Note: the PDK is modified. The flow below ran on ASAP7 with modified .lib files, in which the cells' delays, pin capacitances and power were randomly rescaled. The results are therefore not those of the original ASAP7. The other PDK files (.lef, .gds, wire RC) are unchanged.

===== src/rtl/h_bridge_pkg.sv =====
// Shared types, step pattern table and step helpers
// for the H-bridge six-step sequencer.
package h_bridge_pkg;

    typedef enum logic [1:0] {
        ST_IDLE,
        ST_DEAD,
        ST_DRIVE,
        ST_FAULT
    } state_e;

    localparam int NUM_STEPS = 6;
    localparam logic [2:0] LAST_STEP = 3'd5;

    // Element 0 is the rightmost entry: {sw1,sw2,sw3}
    localparam logic [NUM_STEPS-1:0][2:0] STEP_PAT = {
        3'b101, 3'b001, 3'b011, 3'b010, 3'b110, 3'b100
    };

    function automatic logic [2:0] step_pattern(
        input logic [2:0] idx
    );
        if (idx < 3'(NUM_STEPS)) begin
            return STEP_PAT[idx];
        end
        return 3'b000;
    endfunction

    function automatic logic [2:0] next_step(
        input logic [2:0] idx,
        input logic       rev
    );
        if (rev) begin
            return (idx == 3'd0) ? LAST_STEP : idx - 3'd1;
        end
        return (idx >= LAST_STEP) ? 3'd0 : idx + 3'd1;
    endfunction

endpackage


===== src/rtl/hb_watchdog.sv =====
// Heartbeat supervisor: synchronizes the host heartbeat,
// detects edges and pulses timeout when they stop while armed.
module hb_watchdog
    import h_bridge_pkg::*;
#(
    parameter int unsigned WDOG_CYCLES = 2500000
) (
    input  logic clk,
    input  logic rst_n,
    input  logic watchdog_in,
    input  logic arm,
    output logic timeout
);

    localparam int unsigned CNT_W = $clog2(WDOG_CYCLES + 1);

    logic [2:0]       sync_q, sync_d;
    logic [CNT_W-1:0] cnt_q, cnt_d;
    logic             timeout_q, timeout_d;
    logic             pet;

    // Stages 0/1 synchronize; stage 2 is the previous value for edge detect
    always_comb begin
        sync_d    = {sync_q[1:0], watchdog_in};
        pet       = sync_q[2] ^ sync_q[1];
        cnt_d     = cnt_q;
        timeout_d = 1'b0;
        if (!arm || pet) begin
            cnt_d = '0;
        end else if (cnt_q == CNT_W'(WDOG_CYCLES - 1)) begin
            cnt_d     = '0;
            timeout_d = 1'b1;
        end else begin
            cnt_d = cnt_q + CNT_W'(1);
        end
    end

    always_ff @(posedge clk or negedge rst_n) begin
        if (!rst_n) begin
            sync_q    <= '0;
            cnt_q     <= '0;
            timeout_q <= 1'b0;
        end else begin
            sync_q    <= sync_d;
            cnt_q     <= cnt_d;
            timeout_q <= timeout_d;
        end
    end

    assign timeout = timeout_q;

endmodule


===== src/rtl/h_bridge_sequencer.sv =====
// Six-step commutation controller with dead time, direction,
// start/stop handshake and watchdog fault latch.
module h_bridge_sequencer
    import h_bridge_pkg::*;
#(
    parameter int unsigned PERIOD_W    = 24,
    parameter int unsigned DEAD_W      = 8,
    parameter int unsigned WDOG_CYCLES = 2500000
) (
    input  logic                clk,
    input  logic                rst_n,
    input  logic                start,
    input  logic                stop,
    input  logic                dir,
    input  logic [PERIOD_W-1:0] step_period,
    input  logic [DEAD_W-1:0]   dead_cycles,
    input  logic                watchdog_in,
    input  logic                fault_clr,
    output logic                sw1,
    output logic                sw2,
    output logic                sw3,
    output logic                bridge_en,
    output logic                busy,
    output logic                fault,
    output logic [2:0]          step_idx,
    output logic                step_strobe
);

    localparam int unsigned CNT_W =
        (PERIOD_W > DEAD_W) ? PERIOD_W : DEAD_W;

    state_e           state_q, state_d;
    logic [2:0]       idx_q, idx_d;
    logic [2:0]       sw_q, sw_d;
    logic             en_q, en_d;
    logic             busy_q, busy_d;
    logic             fault_q, fault_d;
    logic             strobe_q, strobe_d;
    logic [CNT_W-1:0] cnt_q, cnt_d;
    logic [CNT_W-1:0] drive_len;
    logic [2:0]       nxt_idx;
    logic             timeout;

    hb_watchdog #(
        .WDOG_CYCLES(WDOG_CYCLES)
    ) u_wdog (
        .clk        (clk),
        .rst_n      (rst_n),
        .watchdog_in(watchdog_in),
        .arm        (busy_q),
        .timeout    (timeout)
    );

    always_comb begin
        state_d   = state_q;
        idx_d     = idx_q;
        sw_d      = sw_q;
        en_d      = en_q;
        busy_d    = busy_q;
        fault_d   = fault_q;
        strobe_d  = 1'b0;
        cnt_d     = cnt_q;
        nxt_idx   = next_step(idx_q, dir);
        drive_len = (step_period == '0) ? CNT_W'(1)
                                        : CNT_W'(step_period);
        case (state_q)
            ST_IDLE: begin
                if (start && !stop && !fault_q) begin
                    idx_d  = 3'd0;
                    en_d   = 1'b1;
                    busy_d = 1'b1;
                    if (dead_cycles == '0) begin
                        state_d  = ST_DRIVE;
                        sw_d     = step_pattern(3'd0);
                        strobe_d = 1'b1;
                        cnt_d    = drive_len;
                    end else begin
                        state_d = ST_DEAD;
                        sw_d    = 3'b000;
                        cnt_d   = CNT_W'(dead_cycles);
                    end
                end
            end
            ST_DEAD, ST_DRIVE: begin
                if (timeout) begin
                    state_d = ST_FAULT;
                    sw_d    = 3'b000;
                    en_d    = 1'b0;
                    busy_d  = 1'b0;
                    fault_d = 1'b1;
                    cnt_d   = '0;
                end else if (stop || !start) begin
                    state_d = ST_IDLE;
                    sw_d    = 3'b000;
                    en_d    = 1'b0;
                    busy_d  = 1'b0;
                    cnt_d   = '0;
                end else if (cnt_q > CNT_W'(1)) begin
                    cnt_d = cnt_q - CNT_W'(1);
                end else if (state_q == ST_DEAD) begin
                    state_d  = ST_DRIVE;
                    sw_d     = step_pattern(idx_q);
                    strobe_d = 1'b1;
                    cnt_d    = drive_len;
                end else begin
                    // Step expiry: direction is sampled here
                    idx_d = nxt_idx;
                    if (dead_cycles == '0) begin
                        sw_d     = step_pattern(nxt_idx);
                        strobe_d = 1'b1;
                        cnt_d    = drive_len;
                    end else begin
                        state_d = ST_DEAD;
                        sw_d    = 3'b000;
                        cnt_d   = CNT_W'(dead_cycles);
                    end
                end
            end
            ST_FAULT: begin
                if (fault_clr && !start) begin
                    state_d = ST_IDLE;
                    fault_d = 1'b0;
                end
            end
            default: begin
                state_d = ST_IDLE;
                sw_d    = 3'b000;
                en_d    = 1'b0;
                busy_d  = 1'b0;
            end
        endcase
    end

    always_ff @(posedge clk or negedge rst_n) begin
        if (!rst_n) begin
            state_q  <= ST_IDLE;
            idx_q    <= 3'd0;
            sw_q     <= 3'b000;
            en_q     <= 1'b0;
            busy_q   <= 1'b0;
            fault_q  <= 1'b0;
            strobe_q <= 1'b0;
            cnt_q    <= '0;
        end else begin
            state_q  <= state_d;
            idx_q    <= idx_d;
            sw_q     <= sw_d;
            en_q     <= en_d;
            busy_q   <= busy_d;
            fault_q  <= fault_d;
            strobe_q <= strobe_d;
            cnt_q    <= cnt_d;
        end
    end

    assign sw1         = sw_q[2];
    assign sw2         = sw_q[1];
    assign sw3         = sw_q[0];
    assign bridge_en   = en_q;
    assign busy        = busy_q;
    assign fault       = fault_q;
    assign step_idx    = idx_q;
    assign step_strobe = strobe_q;

endmodule


===== config.mk =====
export PLATFORM = asap7
export DESIGN_NAME = h_bridge_sequencer
export DESIGN_NICKNAME = d
export VERILOG_FILES = /design/src/rtl/h_bridge_pkg.sv /design/src/rtl/hb_watchdog.sv /design/src/rtl/h_bridge_sequencer.sv
export SDC_FILE = /design/constraint.sdc
export NUM_CORES = 1
export LEC_CHECK = 0
export BUFFER_PORTS_ARGS = -buffer_cell BUFx2_ASAP7_75t_R
export CAP_MARGIN = 20
export CORE_MARGIN = 2.5
export CORE_UTILIZATION = 32
export CORNER = TC
export CTS_BUF_LIST = BUFx8_ASAP7_75t_R
export CTS_CLUSTER_DIAMETER = 8
export DETAILED_ROUTE_END_ITERATION = 10
export GPL_ROUTABILITY_DRIVEN = 0
export MAX_ROUTING_LAYER = M5
export PLACE_DENSITY = 0.55
export SYNTH_ARGS = -nofsm -noshare
export SYNTH_HDL_FRONTEND = slang
export SYNTH_SLANG_ARGS = --single-unit
export TC_NLDM_LIB_FILES = /design/modified/asap7sc7p5t_AO_RVT_TT_nldm_211120.lib /design/modified/asap7sc7p5t_INVBUF_RVT_TT_nldm_220122.lib /design/modified/asap7sc7p5t_OA_RVT_TT_nldm_211120.lib /design/modified/asap7sc7p5t_SIMPLE_RVT_TT_nldm_211120.lib /design/modified/asap7sc7p5t_SEQ_RVT_TT_nldm_220123.lib

===== constraint.sdc =====
# times in ps, capacitances in fF
create_clock -name clk -period 470 [get_ports clk]
set_clock_uncertainty 5 [all_clocks]
set_input_delay 23.5 -clock clk [delete_from_list [all_inputs] [get_ports clk]]
set_output_delay 23.5 -clock clk [all_outputs]
set_load 2 [all_outputs]

===== asap7_excerpts/config.mk =====
# From asap7/config.mk (excerpt)
# The design's config.mk overrides what is set with ?=.
export DONT_USE_CELLS          = *x1p*_ASAP7* *xp*_ASAP7*
export DONT_USE_CELLS          += SDF* ICG*
export PLACE_DENSITY ?= 0.60
export MIN_ROUTING_LAYER       ?= M2
export MIN_CLK_ROUTING_LAYER   ?= M4
export MAX_ROUTING_LAYER       ?= M7

===== asap7_excerpts/tech.lef =====
# From asap7/lef/asap7_tech_1x_201209.lef (excerpt)
LAYER M2
  TYPE ROUTING ;
  DIRECTION HORIZONTAL ;
  WIDTH 0.018 ;
  PITCH 0.045 0.036 ;
END M2
LAYER M3
  TYPE ROUTING ;
  DIRECTION VERTICAL ;
  PITCH 0.036 ;
  WIDTH 0.018 ;
END M3
LAYER M4
  TYPE ROUTING ;
  DIRECTION HORIZONTAL ;
  PITCH 0.048 ;
  WIDTH 0.024 ;
END M4
LAYER M5
  TYPE ROUTING ;
  DIRECTION VERTICAL ;
  PITCH 0.048 ;
  WIDTH 0.024 ;
END M5
LAYER M6
  TYPE ROUTING ;
  DIRECTION HORIZONTAL ;
  PITCH 0.064 ;
  WIDTH 0.032 ;
END M6
LAYER M7
  TYPE ROUTING ;
  DIRECTION VERTICAL ;
  PITCH 0.064 ;
  WIDTH 0.032 ;
  TYPE ROUTING ;
  DIRECTION VERTICAL ;
END M7
# From asap7/lef/asap7sc7p5t_28_R_1x_220121a.lef (excerpt)
SITE asap7sc7p5t
  CLASS CORE ;
  SIZE 0.054 BY 0.270 ;
END asap7sc7p5t

===== asap7_excerpts/setRC.tcl =====
# From asap7/setRC.tcl (excerpt)
# kohm/um and fF/um, for estimates until the routed wires are extracted.
set_layer_rc -layer M2 -resistance 4.62311E-02 -capacitance 1.84542E-01
set_layer_rc -layer M3 -resistance 3.63251E-02 -capacitance 1.53955E-01
set_layer_rc -layer M4 -resistance 2.03083E-02 -capacitance 1.89434E-01
set_layer_rc -layer M5 -resistance 1.93005E-02 -capacitance 1.71593E-01
set_layer_rc -layer M6 -resistance 1.18619E-02 -capacitance 1.76146E-01
set_layer_rc -layer M7 -resistance 1.25311E-02 -capacitance 1.47030E-01
set_wire_rc -signal -resistance 3.23151E-02 -capacitance 1.73323E-01
set_wire_rc -clock -resistance 5.13971E-02 -capacitance 1.44549E-01

===== asap7_excerpts/modified/cells.lib =====
/* modified .lib (not the original values) */
/* An excerpt, not the whole library; the values are the modified ones that the flow read. Cells:
   for some kinds of gate, the type with the most total area after synthesis of the first run. It
   also covers part of the worst setup path after layout of the first run. Delay tables are given
   for some arcs of that path, cut to the rows and columns near its slews and loads. Of an arc's
   conditions, only those that set its delay on the path are kept. Further tables are examples, with
   their first few index points only. Units and nominal conditions, the same in each file, are given
   once. Other cells, attributes and tables are omitted. */
/* /design/modified/asap7sc7p5t_AO_RVT_TT_nldm_211120.lib (modified) */
library (asap7sc7p5t_AO_RVT_TT_nldm_211120) {
  delay_model : table_lookup;
  capacitive_load_unit (1,ff);
  leakage_power_unit : "1pW";
  time_unit : "1ps";
  voltage_unit : "1V";
  nom_voltage : 0.7;
  lu_table_template (delay_template_7x7_x1) {
    variable_1 : input_net_transition;
    variable_2 : total_output_net_capacitance;
  }
  power_lut_template (power_template_7x7_x1) {
    variable_1 : input_transition_time;
    variable_2 : total_output_net_capacitance;
  }
  cell (AO21x1_ASAP7_75t_R) {
    area : 0.08748;
    leakage_power () {
      value : 139.533;
    }
    pin (Y) {
      direction : output;
      function : "(A1 * A2) + (B)";
      max_capacitance : 46.08;
      timing () {
        related_pin : "A2";
        timing_sense : positive_unate;
        timing_type : combinational;
        cell_rise (delay_template_7x7_x1) {
          index_1 ("20, 40, 80");
          index_2 ("5.76, 11.52");
          values ( \
            "36.1543, 55.7482", \
            "39.8782, 59.4845", \
            "44.7119, 64.528" \
          );
        }
      }
      internal_power () {
        related_pin : "B";
        when : "(!A1 * !A2)";
        rise_power (power_template_7x7_x1) {
          index_1 ("5, 10, 20");
          index_2 ("0.72, 1.44, 2.88");
          values ( \
            "0.0818683, 0.0851521, 0.0878405", \
            "0.0784987, 0.081597, 0.0843842", \
            "0.0751972, 0.0778084, 0.0813256" \
          );
        }
      }
    }
    pin (A1) {
      direction : input;
      capacitance : 0.567145;
      rise_capacitance : 0.567145;
      fall_capacitance : 0.558429;
    }
    pin (A2) {
      direction : input;
      capacitance : 0.58142;
      rise_capacitance : 0.58142;
      fall_capacitance : 0.581002;
    }
    pin (B) {
      direction : input;
      capacitance : 0.582152;
      rise_capacitance : 0.5758;
      fall_capacitance : 0.582152;
    }
  }
}
/* /design/modified/asap7sc7p5t_INVBUF_RVT_TT_nldm_220122.lib (modified) */
library (asap7sc7p5t_INVBUF_RVT_TT_nldm_211120) {
  lu_table_template (delay_template_7x7_x1) {
    variable_1 : input_net_transition;
    variable_2 : total_output_net_capacitance;
  }
  cell (BUFx2_ASAP7_75t_R) {
    area : 0.0729;
    leakage_power () {
      value : 311.051;
    }
    pin (Y) {
      direction : output;
      function : "A";
      max_capacitance : 92.16;
      timing () {
        related_pin : "A";
        timing_sense : positive_unate;
        timing_type : combinational;
        cell_rise (delay_template_7x7_x1) {
          index_1 ("5, 10");
          index_2 ("1.44, 2.88");
          values ( \
            "17.6533, 21.1095", \
            "19.5063, 22.89" \
          );
        }
      }
    }
    pin (A) {
      direction : input;
      capacitance : 0.753333;
      rise_capacitance : 0.753333;
      fall_capacitance : 0.753264;
    }
  }
  cell (INVx1_ASAP7_75t_R) {
    area : 0.04374;
    leakage_power () {
      value : 65.9949;
    }
    pin (Y) {
      direction : output;
      function : "!A";
      max_capacitance : 46.08;
      timing () {
        related_pin : "A";
        timing_sense : negative_unate;
        timing_type : combinational;
        cell_rise (delay_template_7x7_x1) {
          index_1 ("5, 10");
          index_2 ("0.72, 1.44, 2.88");
          values ( \
            "5.80201, 8.26665, 13.0834", \
            "7.30746, 9.75736, 14.5428" \
          );
        }
      }
    }
    pin (A) {
      direction : input;
      capacitance : 0.681921;
      rise_capacitance : 0.681921;
      fall_capacitance : 0.681612;
    }
  }
}
/* /design/modified/asap7sc7p5t_OA_RVT_TT_nldm_211120.lib (modified) */
library (asap7sc7p5t_OA_RVT_TT_nldm_211120) {
  lu_table_template (delay_template_7x7_x1) {
    variable_1 : input_net_transition;
    variable_2 : total_output_net_capacitance;
  }
  cell (OA211x2_ASAP7_75t_R) {
    area : 0.11664;
    pin (Y) {
      direction : output;
      function : "(A1 * B * C) + (A2 * B * C)";
      max_capacitance : 92.16;
      timing () {
        related_pin : "C";
        timing_sense : positive_unate;
        timing_type : combinational;
        when : "(A1 * A2 * B)";
        cell_fall (delay_template_7x7_x1) {
          index_1 ("40, 80, 160");
          index_2 ("1.44, 2.88, 5.76");
          values ( \
            "63.7107, 68.9179, 77.1732", \
            "82.0369, 87.3288, 95.5988", \
            "110.719, 116.602, 125.69" \
          );
        }
      }
    }
    pin (A1) {
      direction : input;
      capacitance : 0.473449;
      rise_capacitance : 0.468629;
      fall_capacitance : 0.473449;
    }
    pin (A2) {
      direction : input;
      capacitance : 0.501401;
      rise_capacitance : 0.501151;
      fall_capacitance : 0.501401;
    }
    pin (B) {
      direction : input;
      capacitance : 0.381998;
      rise_capacitance : 0.381998;
      fall_capacitance : 0.375923;
    }
    pin (C) {
      direction : input;
      capacitance : 0.39232;
      rise_capacitance : 0.39232;
      fall_capacitance : 0.38398;
    }
  }
  cell (OA21x2_ASAP7_75t_R) {
    area : 0.10206;
    leakage_power () {
      value : 229.39;
    }
    pin (Y) {
      direction : output;
      function : "(A1 * B) + (A2 * B)";
      max_capacitance : 92.16;
    }
    pin (A1) {
      direction : input;
      capacitance : 0.538043;
      rise_capacitance : 0.530731;
      fall_capacitance : 0.538043;
    }
    pin (A2) {
      direction : input;
      capacitance : 0.567344;
      rise_capacitance : 0.566406;
      fall_capacitance : 0.567344;
    }
    pin (B) {
      direction : input;
      capacitance : 0.555474;
      rise_capacitance : 0.555474;
      fall_capacitance : 0.548158;
    }
  }
}
/* /design/modified/asap7sc7p5t_SIMPLE_RVT_TT_nldm_211120.lib (modified) */
library (asap7sc7p5t_SIMPLE_RVT_TT_nldm_211120) {
  lu_table_template (delay_template_7x7_x1) {
    variable_1 : input_net_transition;
    variable_2 : total_output_net_capacitance;
  }
  power_lut_template (power_template_7x7_x1) {
    variable_1 : input_transition_time;
    variable_2 : total_output_net_capacitance;
  }
  cell (AND3x1_ASAP7_75t_R) {
    area : 0.08748;
    leakage_power () {
      value : 178.345;
    }
    pin (Y) {
      direction : output;
      function : "(A * B * C)";
      max_capacitance : 46.08;
      internal_power () {
        related_pin : "C";
        rise_power (power_template_7x7_x1) {
          index_1 ("5, 10");
          index_2 ("0.72, 1.44");
          values ( \
            "0.0971113, 0.101347", \
            "0.0939179, 0.0979599" \
          );
        }
      }
    }
    pin (A) {
      direction : input;
      capacitance : 0.631038;
      rise_capacitance : 0.630339;
      fall_capacitance : 0.631038;
    }
    pin (B) {
      direction : input;
      capacitance : 0.591726;
      rise_capacitance : 0.591726;
      fall_capacitance : 0.578978;
    }
    pin (C) {
      direction : input;
      capacitance : 0.59095;
      rise_capacitance : 0.59095;
      fall_capacitance : 0.577026;
    }
  }
  cell (AND4x1_ASAP7_75t_R) {
    area : 0.10206;
    pin (Y) {
      direction : output;
      function : "(A * B * C * D)";
      max_capacitance : 46.08;
      timing () {
        related_pin : "C";
        timing_sense : positive_unate;
        timing_type : combinational;
        cell_rise (delay_template_7x7_x1) {
          index_1 ("40, 80");
          index_2 ("2.88, 5.76");
          values ( \
            "42.7898, 54.1303", \
            "47.757, 59.327" \
          );
        }
      }
    }
    pin (A) {
      direction : input;
      capacitance : 0.636243;
      rise_capacitance : 0.635005;
      fall_capacitance : 0.636243;
    }
    pin (B) {
      direction : input;
      capacitance : 0.591197;
      rise_capacitance : 0.591197;
      fall_capacitance : 0.579051;
    }
    pin (C) {
      direction : input;
      capacitance : 0.587755;
      rise_capacitance : 0.587755;
      fall_capacitance : 0.573616;
    }
    pin (D) {
      direction : input;
      capacitance : 0.607524;
      rise_capacitance : 0.607524;
      fall_capacitance : 0.593638;
    }
  }
  cell (MAJx2_ASAP7_75t_R) {
    area : 0.13122;
    leakage_power () {
      value : 298.894;
    }
    pin (Y) {
      direction : output;
      function : "(A * B) + (A * C) + (B * C)";
      max_capacitance : 92.16;
      timing () {
        related_pin : "A";
        timing_sense : positive_unate;
        timing_type : combinational;
        cell_rise (delay_template_7x7_x1) {
          index_1 ("5, 10");
          index_2 ("1.44, 2.88");
          values ( \
            "27.0401, 31.8382", \
            "28.8807, 33.6693" \
          );
        }
      }
    }
    pin (A) {
      direction : input;
      capacitance : 0.788856;
      rise_capacitance : 0.788375;
      fall_capacitance : 0.788856;
    }
    pin (B) {
      direction : input;
      capacitance : 1.48858;
      rise_capacitance : 1.47678;
      fall_capacitance : 1.48858;
    }
    pin (C) {
      direction : input;
      capacitance : 1.26589;
      rise_capacitance : 1.26589;
      fall_capacitance : 1.26479;
    }
  }
  cell (NAND2x1_ASAP7_75t_R) {
    area : 0.08748;
    leakage_power () {
      value : 109.483;
    }
    pin (Y) {
      direction : output;
      function : "(!A) + (!B)";
      max_capacitance : 46.08;
      timing () {
        related_pin : "B";
        timing_sense : negative_unate;
        timing_type : combinational;
        cell_fall (delay_template_7x7_x1) {
          index_1 ("40, 80, 160, 320");
          index_2 ("2.88, 5.76");
          values ( \
            "30.1172, 42.5811", \
            "39.0265, 55.9664", \
            "50.0048, 73.2004", \
            "61.9519, 93.8804" \
          );
        }
      }
    }
    pin (A) {
      direction : input;
      capacitance : 1.20802;
      rise_capacitance : 1.20802;
      fall_capacitance : 1.16384;
    }
    pin (B) {
      direction : input;
      capacitance : 1.2082;
      rise_capacitance : 1.20639;
      fall_capacitance : 1.2082;
    }
  }
  cell (NOR2x1_ASAP7_75t_R) {
    area : 0.08748;
    leakage_power () {
      value : 152.637;
    }
    pin (Y) {
      direction : output;
      function : "(!A * !B)";
      max_capacitance : 46.08;
      timing () {
        related_pin : "A";
        timing_sense : negative_unate;
        timing_type : combinational;
        cell_rise (delay_template_7x7_x1) {
          index_1 ("5, 10");
          index_2 ("0.72, 1.44, 2.88");
          values ( \
            "14.3391, 18.6737, 27.2131", \
            "16.6621, 21.031, 29.6147" \
          );
        }
      }
    }
    pin (A) {
      direction : input;
      capacitance : 1.29175;
      rise_capacitance : 1.24323;
      fall_capacitance : 1.29175;
    }
    pin (B) {
      direction : input;
      capacitance : 1.31216;
      rise_capacitance : 1.31216;
      fall_capacitance : 1.30898;
    }
  }
  cell (OR3x1_ASAP7_75t_R) {
    area : 0.08748;
    leakage_power () {
      value : 119.532;
    }
    pin (Y) {
      direction : output;
      function : "(A) + (B) + (C)";
      max_capacitance : 46.08;
      timing () {
        related_pin : "A";
        timing_sense : positive_unate;
        timing_type : combinational;
        cell_rise (delay_template_7x7_x1) {
          index_1 ("5, 10, 20");
          index_2 ("0.72, 1.44");
          values ( \
            "11.8412, 14.5648", \
            "13.3326, 16.0511", \
            "15.8913, 18.6164" \
          );
        }
      }
    }
    pin (A) {
      direction : input;
      capacitance : 0.881348;
      rise_capacitance : 0.881348;
      fall_capacitance : 0.878224;
    }
    pin (B) {
      direction : input;
      capacitance : 0.824062;
      rise_capacitance : 0.807197;
      fall_capacitance : 0.824062;
    }
    pin (C) {
      direction : input;
      capacitance : 0.824489;
      rise_capacitance : 0.80605;
      fall_capacitance : 0.824489;
    }
  }
  cell (TIEHIx1_ASAP7_75t_R) {
    area : 0.04374;
    leakage_power () {
      value : 1.06097;
    }
    pin (H) {
      direction : output;
      function : "1";
    }
  }
  cell (XNOR2x2_ASAP7_75t_R) {
    area : 0.16038;
    leakage_power () {
      value : 387.921;
    }
    pin (Y) {
      direction : output;
      function : "(A * B) + (!A * !B)";
      max_capacitance : 92.16;
      timing () {
        related_pin : "A";
        timing_sense : positive_unate;
        timing_type : combinational;
        when : "B";
        cell_rise (delay_template_7x7_x1) {
          index_1 ("5, 10, 20");
          index_2 ("1.44, 2.88, 5.76");
          values ( \
            "21.2269, 24.8092, 30.9613", \
            "22.3461, 25.928, 32.0812", \
            "24.5253, 28.0953, 34.2257" \
          );
        }
      }
    }
    pin (A) {
      direction : input;
      capacitance : 1.06019;
      rise_capacitance : 1.05555;
      fall_capacitance : 1.06019;
    }
    pin (B) {
      direction : input;
      capacitance : 1.02498;
      rise_capacitance : 1.02498;
      fall_capacitance : 0.910989;
    }
  }
}
/* /design/modified/asap7sc7p5t_SEQ_RVT_TT_nldm_220123.lib (modified) */
library (asap7sc7p5t_SEQ_RVT_TT_nldm_220123) {
  lu_table_template (delay_template_7x7) {
    variable_1 : input_net_transition;
    variable_2 : total_output_net_capacitance;
  }
  power_lut_template (passive_power_template_7x1) {
    variable_1 : input_transition_time;
  }
  cell (DFFASRHQNx1_ASAP7_75t_R) {
    area : 0.37908;
    leakage_power () {
      value : 328.953;
    }
    pin (QN) {
      direction : output;
      function : "IQN";
      max_capacitance : 46.08;
      timing () {
        related_pin : "CLK";
        timing_sense : non_unate;
        timing_type : rising_edge;
        cell_rise (delay_template_7x7) {
          index_1 ("10, 20, 40");
          index_2 ("1.44, 2.88, 5.76");
          values ( \
            "82.6378, 94.7572, 114.791", \
            "87.427, 99.5333, 119.56", \
            "95.3267, 107.449, 127.481" \
          );
        }
      }
    }
    pin (CLK) {
      direction : input;
      capacitance : 0.569366;
      rise_capacitance : 0.569366;
      fall_capacitance : 0.567148;
      internal_power () {
        when : "(!D * !RESETN * !SETN * !QN)";
        rise_power (passive_power_template_7x1) {
          index_1 ("5, 10");
          values ( \
            "0.269684, 0.266749" \
          );
        }
      }
    }
    pin (D) {
      direction : input;
      capacitance : 0.690865;
      rise_capacitance : 0.690865;
      fall_capacitance : 0.687269;
    }
    pin (RESETN) {
      direction : input;
      capacitance : 0.909942;
      rise_capacitance : 0.909942;
      fall_capacitance : 0.906909;
    }
    pin (SETN) {
      direction : input;
      capacitance : 1.32772;
      rise_capacitance : 1.32501;
      fall_capacitance : 1.32772;
    }
    ff (IQN,IQNN) {
      clear : "!SETN";
      clocked_on : "CLK";
      next_state : "!D";
      preset : "!RESETN";
    }
  }
}

# results with the modified .lib
# Use of the excerpt's cells after synthesis of the first run

Instances and area:

| library cell     | number | area of all instances (sq um) |
|---|---|---|
| DFFASRHQNx1      | 61     | 23.124 |
| AND3x1           | 38     | 3.324 |
| AO21x1           | 38     | 3.324 |
| NAND2x1          | 34     | 2.974 |
| AND4x1           | 22     | 2.245 |
| OA21x2           | 22     | 2.245 |
| INVx1            | 42     | 1.837 |
| OA211x2          | 14     | 1.633 |
| XNOR2x2          | 9      | 1.443 |
| BUFx2            | 18     | 1.312 |
| OR3x1            | 15     | 1.312 |
| NOR2x1           | 6      | 0.525 |
| MAJx2            | 1      | 0.131 |
| TIEHIx1          | 1      | 0.044 |
| other types (21) | 119    | 14.070 |
| all cells        | 440    | 59.545 |

# Worst setup path after layout of the first run, arc by arc

Extracted parasitics: loads include the wires, and delays are computed at the effective capacitance, not at the whole load.

Path kind: flip-flop to flip-flop
Launch clock arrival: 58.8 ps

Arcs:

| library cell | timing arc | edge in and out | wire delay to the input (ps) | input slew (ps) | fanout | load (fF) | arc delay (ps) | arrival at the output (ps) |
|---|---|---|---|---|---|---|---|---|
| DFFASRHQNx1  | CLK -> QN  | rise -> rise    | 0.0                          | 15.9            | 5      | 4.01      | 105.3          | 164.2 |
| AND4x1       | A -> Y     | rise -> rise    | 0.1                          | 71.1            | 6      | 5.48      | 58.1           | 222.4 |
| AND4x1       | C -> Y     | rise -> rise    | 0.9                          | 53.3            | 4      | 3.46      | 46.6           | 269.9 |
| AO21x1       | A2 -> Y    | rise -> rise    | 0.2                          | 36.9            | 11     | 10.32     | 53.0           | 323.1 |
| NAND2x1      | B -> Y     | rise -> fall    | 2.5                          | 86.4            | 5      | 3.36      | 42.7           | 368.3 |
| OA211x2      | C -> Y     | fall -> fall    | 0.2                          | 53.7            | 1      | 0.55      | 66.8           | 435.3 |
| OA22x2       | B1 -> Y    | fall -> fall    | 0.0                          | 16.5            | 1      | 1.12      | 36.1           | 471.5 |

Arrival time: 471.6 ps
Required time: 517.1 ps
Slack: 45.4 ps

# results with the modified .lib
==> results by group, run 1 <==
Yosys
  • Post-synth top flop: DFFASRHQNx1
  • Post-synthesis simple-gate area fraction: 0.267
  • Area contributors post-synth: DFFASRHQNx1, AND3x1, AO21x1
  • Syn Inst Count: 440
  • Synth cell types: 35
  • Main combinational cell family by area after synthesis: simple AND/OR/NAND/NOR gates
  • Adder-cell share of the synthesized area: 0.00220
  • Compound-gate portion of the synthesized area: 0.244
  • Mapped Area: 59.5 um^2
  • XOR/XNOR share of the synthesized area: 0.0431
  • Sequential area share after synthesis: 0.388
  • Dominant cell type by area after synthesis: DFFASRHQNx1
  • Ys async rst share: 1.00
  • Synth Warn #: 1
  • Post-synth top area share: 0.388
  • #FFs+latches synth: 61
  • Mean post-synth cell area: 0.135 um^2

Setup path
  • Worst reg-to-reg path cell count: 6
  • Crit end category: flop
  • Crit path DAT: 472 ps
  • Critical R2R Launch: cnt_q[16]$_DFFE_PN0P_
  • R2R setup slack: 45 ps
  • Type of the worst setup path: flop to flop
  • Required @ worst endpoint: 517 ps
  • Startpoint types: flop
  • CP max FO: 11
  • Critical R2R Capture: cnt_q[20]$_DFFE_PN0P_

Power
  • Static Leakage: 80.5 nW
  • Power per cell area: 9810 nW/um^2
  • Tot Pwr: 0.713 mW
  • Max VDD drop: 0.00300 V

Detailed routing
  • DR WL/cell: 2.31 um
  • Vias/cell: 7.29
  • Routed WL: 1580 um
  • Via count: 5001
  • Drt first pass iters: 4
  • DR DRC count: 0
  • Final ANT Viol Nets: 0
  • DRT iter0 DRCs: 208

Layout
  • Diode count: 0
  • Area delta synth->final: 22.1%
  • NumNets Final: 622
  • Most common cell after layout, fill and taps aside: BUFx2
  • Most frequent cells in the layout: BUFx2, DFFASRHQNx1, TIEHIx1
  • Ratio of cells with drive above 1 in the final layout: 0.340

Place
  • Hpwl dp: 1180 um
  • Port bufs: 48
  • Dpl ws: 51.8 ps

CTS
  • CTS sink count: 61
  • Worst-path clk slew: 17 ps
  • TritonCTS Buffers: 9
  • CTS tree: done
  • Clk Tree Root Cell: BUFx8
  • Clock buffer depth: 2
  • Post_cts resized: 0
  • Max H-tree Level: 3
  • Worst-Skew Late Latency: 61 ps

Timing
  • Hold Worst Slack: -1.89 ps
  • Max Slew Vio Count: 0
  • Fin Setup TNS: 0 ps
  • Max Freq: 2360 MHz
  • Final setup margin: 45.4 ps
  • Final hold violation count: 10
  • # setup viols final: 0
  • Max_slew headroom: 0.476
  • Worst-margin pin slew: 168 ps
  • Tcrit/Tclk final: 0.903
  • RSZ-0062 raised after global routing: no
  • Tmin final: 425 ps

Flow run
  • # Max-Cap Violations: 0

Global routing
  • First-pass GRT wire length: 2450 um
  • Total global-route track usage: 0.0724
  • M2 Track Usage GR: 0.129
  • Pin count of the biggest net entering global routing: 33
  • Busiest grt layer: M2
  • Vias in the first global route: 4504
  • GR Util M4: 0.0203
  • M3 Use GR: 0.103
  • GR Overflow Total: 0

Worst hold path
  • Worst min-delay path class: primary input to asynchronous set/reset pin

Floorplan
  • Die width: 18.6 um
  • Row count: 49
  • I/O pin total: 49
  • Die ar.: 347 um^2
  • Die height: 18.6 um
  • Core area: 179 um^2
  • Initial Util: 0.332

Status
  • Violated checks: hold timing
  • Status: finished with violations
cells by family after synthesis:
kind of cell | after synthesis
AND/OR/NAND/NOR | 172
AO/OA/AOI/OAI | 128
buffers and inverters | 61
flip-flops | 61
XOR/XNOR | 16
adder cells (fa/ha/maj) | 1
other | 1
through the flow:
stage	hold slack (ps)	util	cells	instance area (um^2)
after floorplan	-11.6	-	500	62.2
after global placement	20.9	0.380	639	68.2
after detailed placement	20.9	0.380	639	68.2
after CTS	0.651	0.405	686	72.7
after global routing	0.401	0.405	686	72.7
final	-1.89	0.405	686	72.7
synthesized netlist by cell type (10+ instances only):
cell type	n
AND3x1	38
OA211x2	14
INVx1	42
AND2x2	27
OA21x2	22
OR4x1	10
BUFx2	18
OAI21x1	10
AO21x1	38
AND4x1	22
NAND2x1	34
OR3x1	15
DFFASRHQNx1	61
AO221x1	11
flip-flops by register name, indices dropped and copies added (netlist names):
name            count
u_wdog.cnt_q       22
state_q             2
sw_q                3
step_strobe         1
u_wdog.timeout      1
step_idx            3
cnt_q              24
u_wdog.sync_q       3
fault               1
busy                1
worst max-delay path, stage by stage, from the launching register on:
cell and delay, ps:
DFFASRHQNx1 105, AND4x1 58, AND4x1 47, AO21x1 53, NAND2x1 43, OA211x2 67
OA22x2 36
metal layers:
metal / vias to the layer above / wire length (um)
M5: 0 / 63
M2: 2814 / 640
M7: - / 0
M1: 1843 / -
M3: 292 / 731
M6: 0 / 0
M4: 52 / 147
cell type report:
type,count,area [um^2]
sequential,61,23.1
timing repair buffer,91,6.81
clock inverter,5,0.350
multi-input combinational,317,33.1
fill,949,107
inverter,42,1.84
tie,61,2.67
tap,98,2.86
clock buffer,11,1.92
repair_timing:
| item | 4_1_cts | 5_1_grt |
|---|---|---|
| hold endpoints to repair | 48 | 0 |
| hold buffers | 31 | 0 |
| setup buffers | 0 | 0 |
how the worst max path moves through the flow:
| stage | from | endpoint | slack, ps | cells after the start |
|---|---|---|---|---|
| after CTS | u_wdog.cnt_q[1]$_DFF_PN0_ | u_wdog.cnt_q[21]$_DFF_PN0_ | 50 | 6 |
| final | cnt_q[16]$_DFFE_PN0P_ | cnt_q[20]$_DFFE_PN0P_ | 45 | 6 |
| after floorplan | u_wdog.cnt_q[0]$_DFF_PN0_ | u_wdog.cnt_q[21]$_DFF_PN0_ | 41 | 7 |
| after global routing | cnt_q[16]$_DFFE_PN0P_ | cnt_q[20]$_DFFE_PN0P_ | 32 | 6 |
| after detailed placement | u_wdog.cnt_q[1]$_DFF_PN0_ | u_wdog.cnt_q[21]$_DFF_PN0_ | 52 | 6 |
| after global placement | u_wdog.cnt_q[1]$_DFF_PN0_ | u_wdog.cnt_q[21]$_DFF_PN0_ | 58 | 6 |
power by group:
part | internal [mW] | switching, mW
Clock | 0.0771 | 0.0749
Combinational | 0.160 | 0.227
Sequential | 0.141 | 0.0328
Total | 0.378 | 0.335
Note: power is estimated with default switching activity, not from simulation.
==> run 2: changes to the inputs <==
Settings changed: CORE_UTILIZATION 32 to 47, PLACE_DENSITY 0.55 to 0.72.
# results with the modified .lib
==> results by group, run 2 (same netlist as run 1, synthesis figures left out) <==
Place
  • Port bufs: 48
  • Dpl ws: 53.1 ps
  • Hpwl dp: 1060 um

Detailed routing
  • DRT iter0 DRCs: 210
  • Vias/cell: 7.38
  • DR WL/cell: 2.09 um
  • Via count: 4927
  • DR DRC count: 0
  • Drt first pass iters: 4
  • Routed WL: 1390 um
  • Final ANT Viol Nets: 0

CTS
  • Worst-path clk slew: 17 ps
  • Clk Tree Root Cell: BUFx8
  • CTS tree: done
  • Clock buffer depth: 2
  • CTS sink count: 61
  • Post_cts resized: 0
  • Worst-Skew Late Latency: 60 ps
  • Setup Fix Bufs, Post-CTS: 0
  • Max H-tree Level: 3
  • TritonCTS Buffers: 9

Global routing
  • GR Overflow Total: 0
  • M3 Use GR: 0.116
  • Busiest grt layer: M2
  • GR Util M4: 0.0255
  • Pin count of the biggest net entering global routing: 43
  • Vias in the first global route: 4495
  • Total global-route track usage: 0.0836
  • M2 Track Usage GR: 0.147
  • First-pass GRT wire length: 2220 um

Layout
  • Most frequent cells in the layout: BUFx2, DFFASRHQNx1, TIEHIx1
  • Ratio of cells with drive above 1 in the final layout: 0.342
  • Most common cell after layout, fill and taps aside: BUFx2
  • Area of the multi-input gates: 33.1 um^2
  • Layout Utilization: 0.598
  • Fillers: 678
  • Max reg flops: 24
  • Diode count: 0
  • Sequential Area: 23.1 um^2
  • Largest register by flop count: cnt_q
  • Biggest regs: cnt_q (24), u_wdog.cnt_q (22)
  • Area delta synth->final: 21.2%
  • NumNets Final: 622

Setup path
  • Crit path DAT: 449 ps
  • Required @ worst endpoint: 500 ps
  • Critical path's top delay family: simple AND/OR/NAND/NOR gates
  • CP max FO: 6
  • Buffers and inverters on the worst path: 0
  • Startpoint types: flop
  • Crit path cell chain: OR5x1 -> OR5x1 -> OR4x1 -> OR4x2 -> NOR3x1 -> OA21x2
  • Max incr delay on CP: 109 ps
  • Type of the worst setup path: flop to flop
  • Cell mode on critical path: OR5x1
  • Highest-delay cell along the critical path: DFFASRHQNx1
  • R2R setup slack: 51 ps
  • Crit end category: flop

Floorplan
  • Row count: 40
  • Core area: 121 um^2
  • Die ar.: 264 um^2
  • I/O pin total: 49
  • Die height: 16.3 um
  • Die width: 16.3 um
  • Initial Util: 0.493

Timing
  • Tmin final: 419 ps
  • # setup viols final: 0
  • Hold Worst Slack: 1.33 ps
  • Max_slew headroom: 0.472
  • Max Slew Vio Count: 0
  • Fin Setup TNS: 0 ps
  • Tcrit/Tclk final: 0.892
  • Final hold violation count: 0
  • Final setup margin: 50.9 ps
  • Worst-margin pin slew: 169 ps
  • RSZ-0062 raised after global routing: no
  • Max Freq: 2390 MHz

Power
  • Static Leakage: 80.4 nW
  • Net Switching: 0.332 mW
  • Max VDD drop: 0.00464 V
  • Clk pwr share: 0.212
  • Comb power frac: 0.540
  • Sw Ratio: 0.472
  • Power Internal: 0.371 mW
  • Tot Pwr: 0.702 mW
  • Flop pwr share: 0.248
  • Power per cell area: 9730 nW/um^2

Flow run
  • # Max-Cap Violations: 0

Worst hold path
  • Worst min-delay path class: primary input to flop

Status
  • Status: complete, no violations
-- run 2: path summary, 6_finish.rpt --
kind	start	to	cells after the start
max	u_wdog.cnt_q[1]$_DFF_PN0_	u_wdog.cnt_q[21]$_DFF_PN0_	6
min	fault_clr	state_q[1]$_DFFE_PN0P_	4
max reg2reg	u_wdog.cnt_q[1]$_DFF_PN0_	u_wdog.cnt_q[21]$_DFF_PN0_	6
min reg2reg	u_wdog.sync_q[0]$_DFF_PN0_	u_wdog.sync_q[1]$_DFF_PN0_	1
max in group asynchronous	rst_n	u_wdog.cnt_q[3]$_DFF_PN0_	4
min in group asynchronous	rst_n	cnt_q[18]$_DFFE_PN0P_	4
-- run 2: per-layer routing --
metal,vias to the layer above,wire length (um)
M1,1843,-
M2,2677,510
M3,350,625
M4,57,188
M5,0,68
M6,0,0
M7,-,0
-- run 2: power by group through the flow --
stage               Sequential (mW)  Combinational [mW]  Clock [mW]
global route                  0.176               0.397       0.157
CTS                           0.174               0.377       0.150
finish                        0.174               0.379       0.149
detailed placement            0.176               0.368           0
global placement              0.176               0.365           0
floorplan                     0.172               0.317           0
-- run 2: repair_timing --
action	in CTS	in global routing
setup endpoints to repair	0	0
endpoints found under the hold margin	38	0
hold buffers	32	0
-- run 2: worst min-delay path, stage by stage --
cell,delay (ps)
BUFx2,13
AND2x2,19
OAI21x1,11
AO22x1,19
-- run 2: layout make-up --
type                       count  area share
multi-input combinational    317       0.459
sequential                    61       0.320
timing repair buffer          91      0.0942
tie                           61      0.0370
tap                           80      0.0323
inverter                      42      0.0255
clock buffer                  10      0.0242
clock inverter                 6     0.00707
-- run 2: through the flow --
stage,area [um^2],std cells
after floorplan,62.2,500
after global placement,67.6,620
after CTS,72.2,668
after global routing,72.2,668
final,72.2,668
after detailed placement,67.6,620
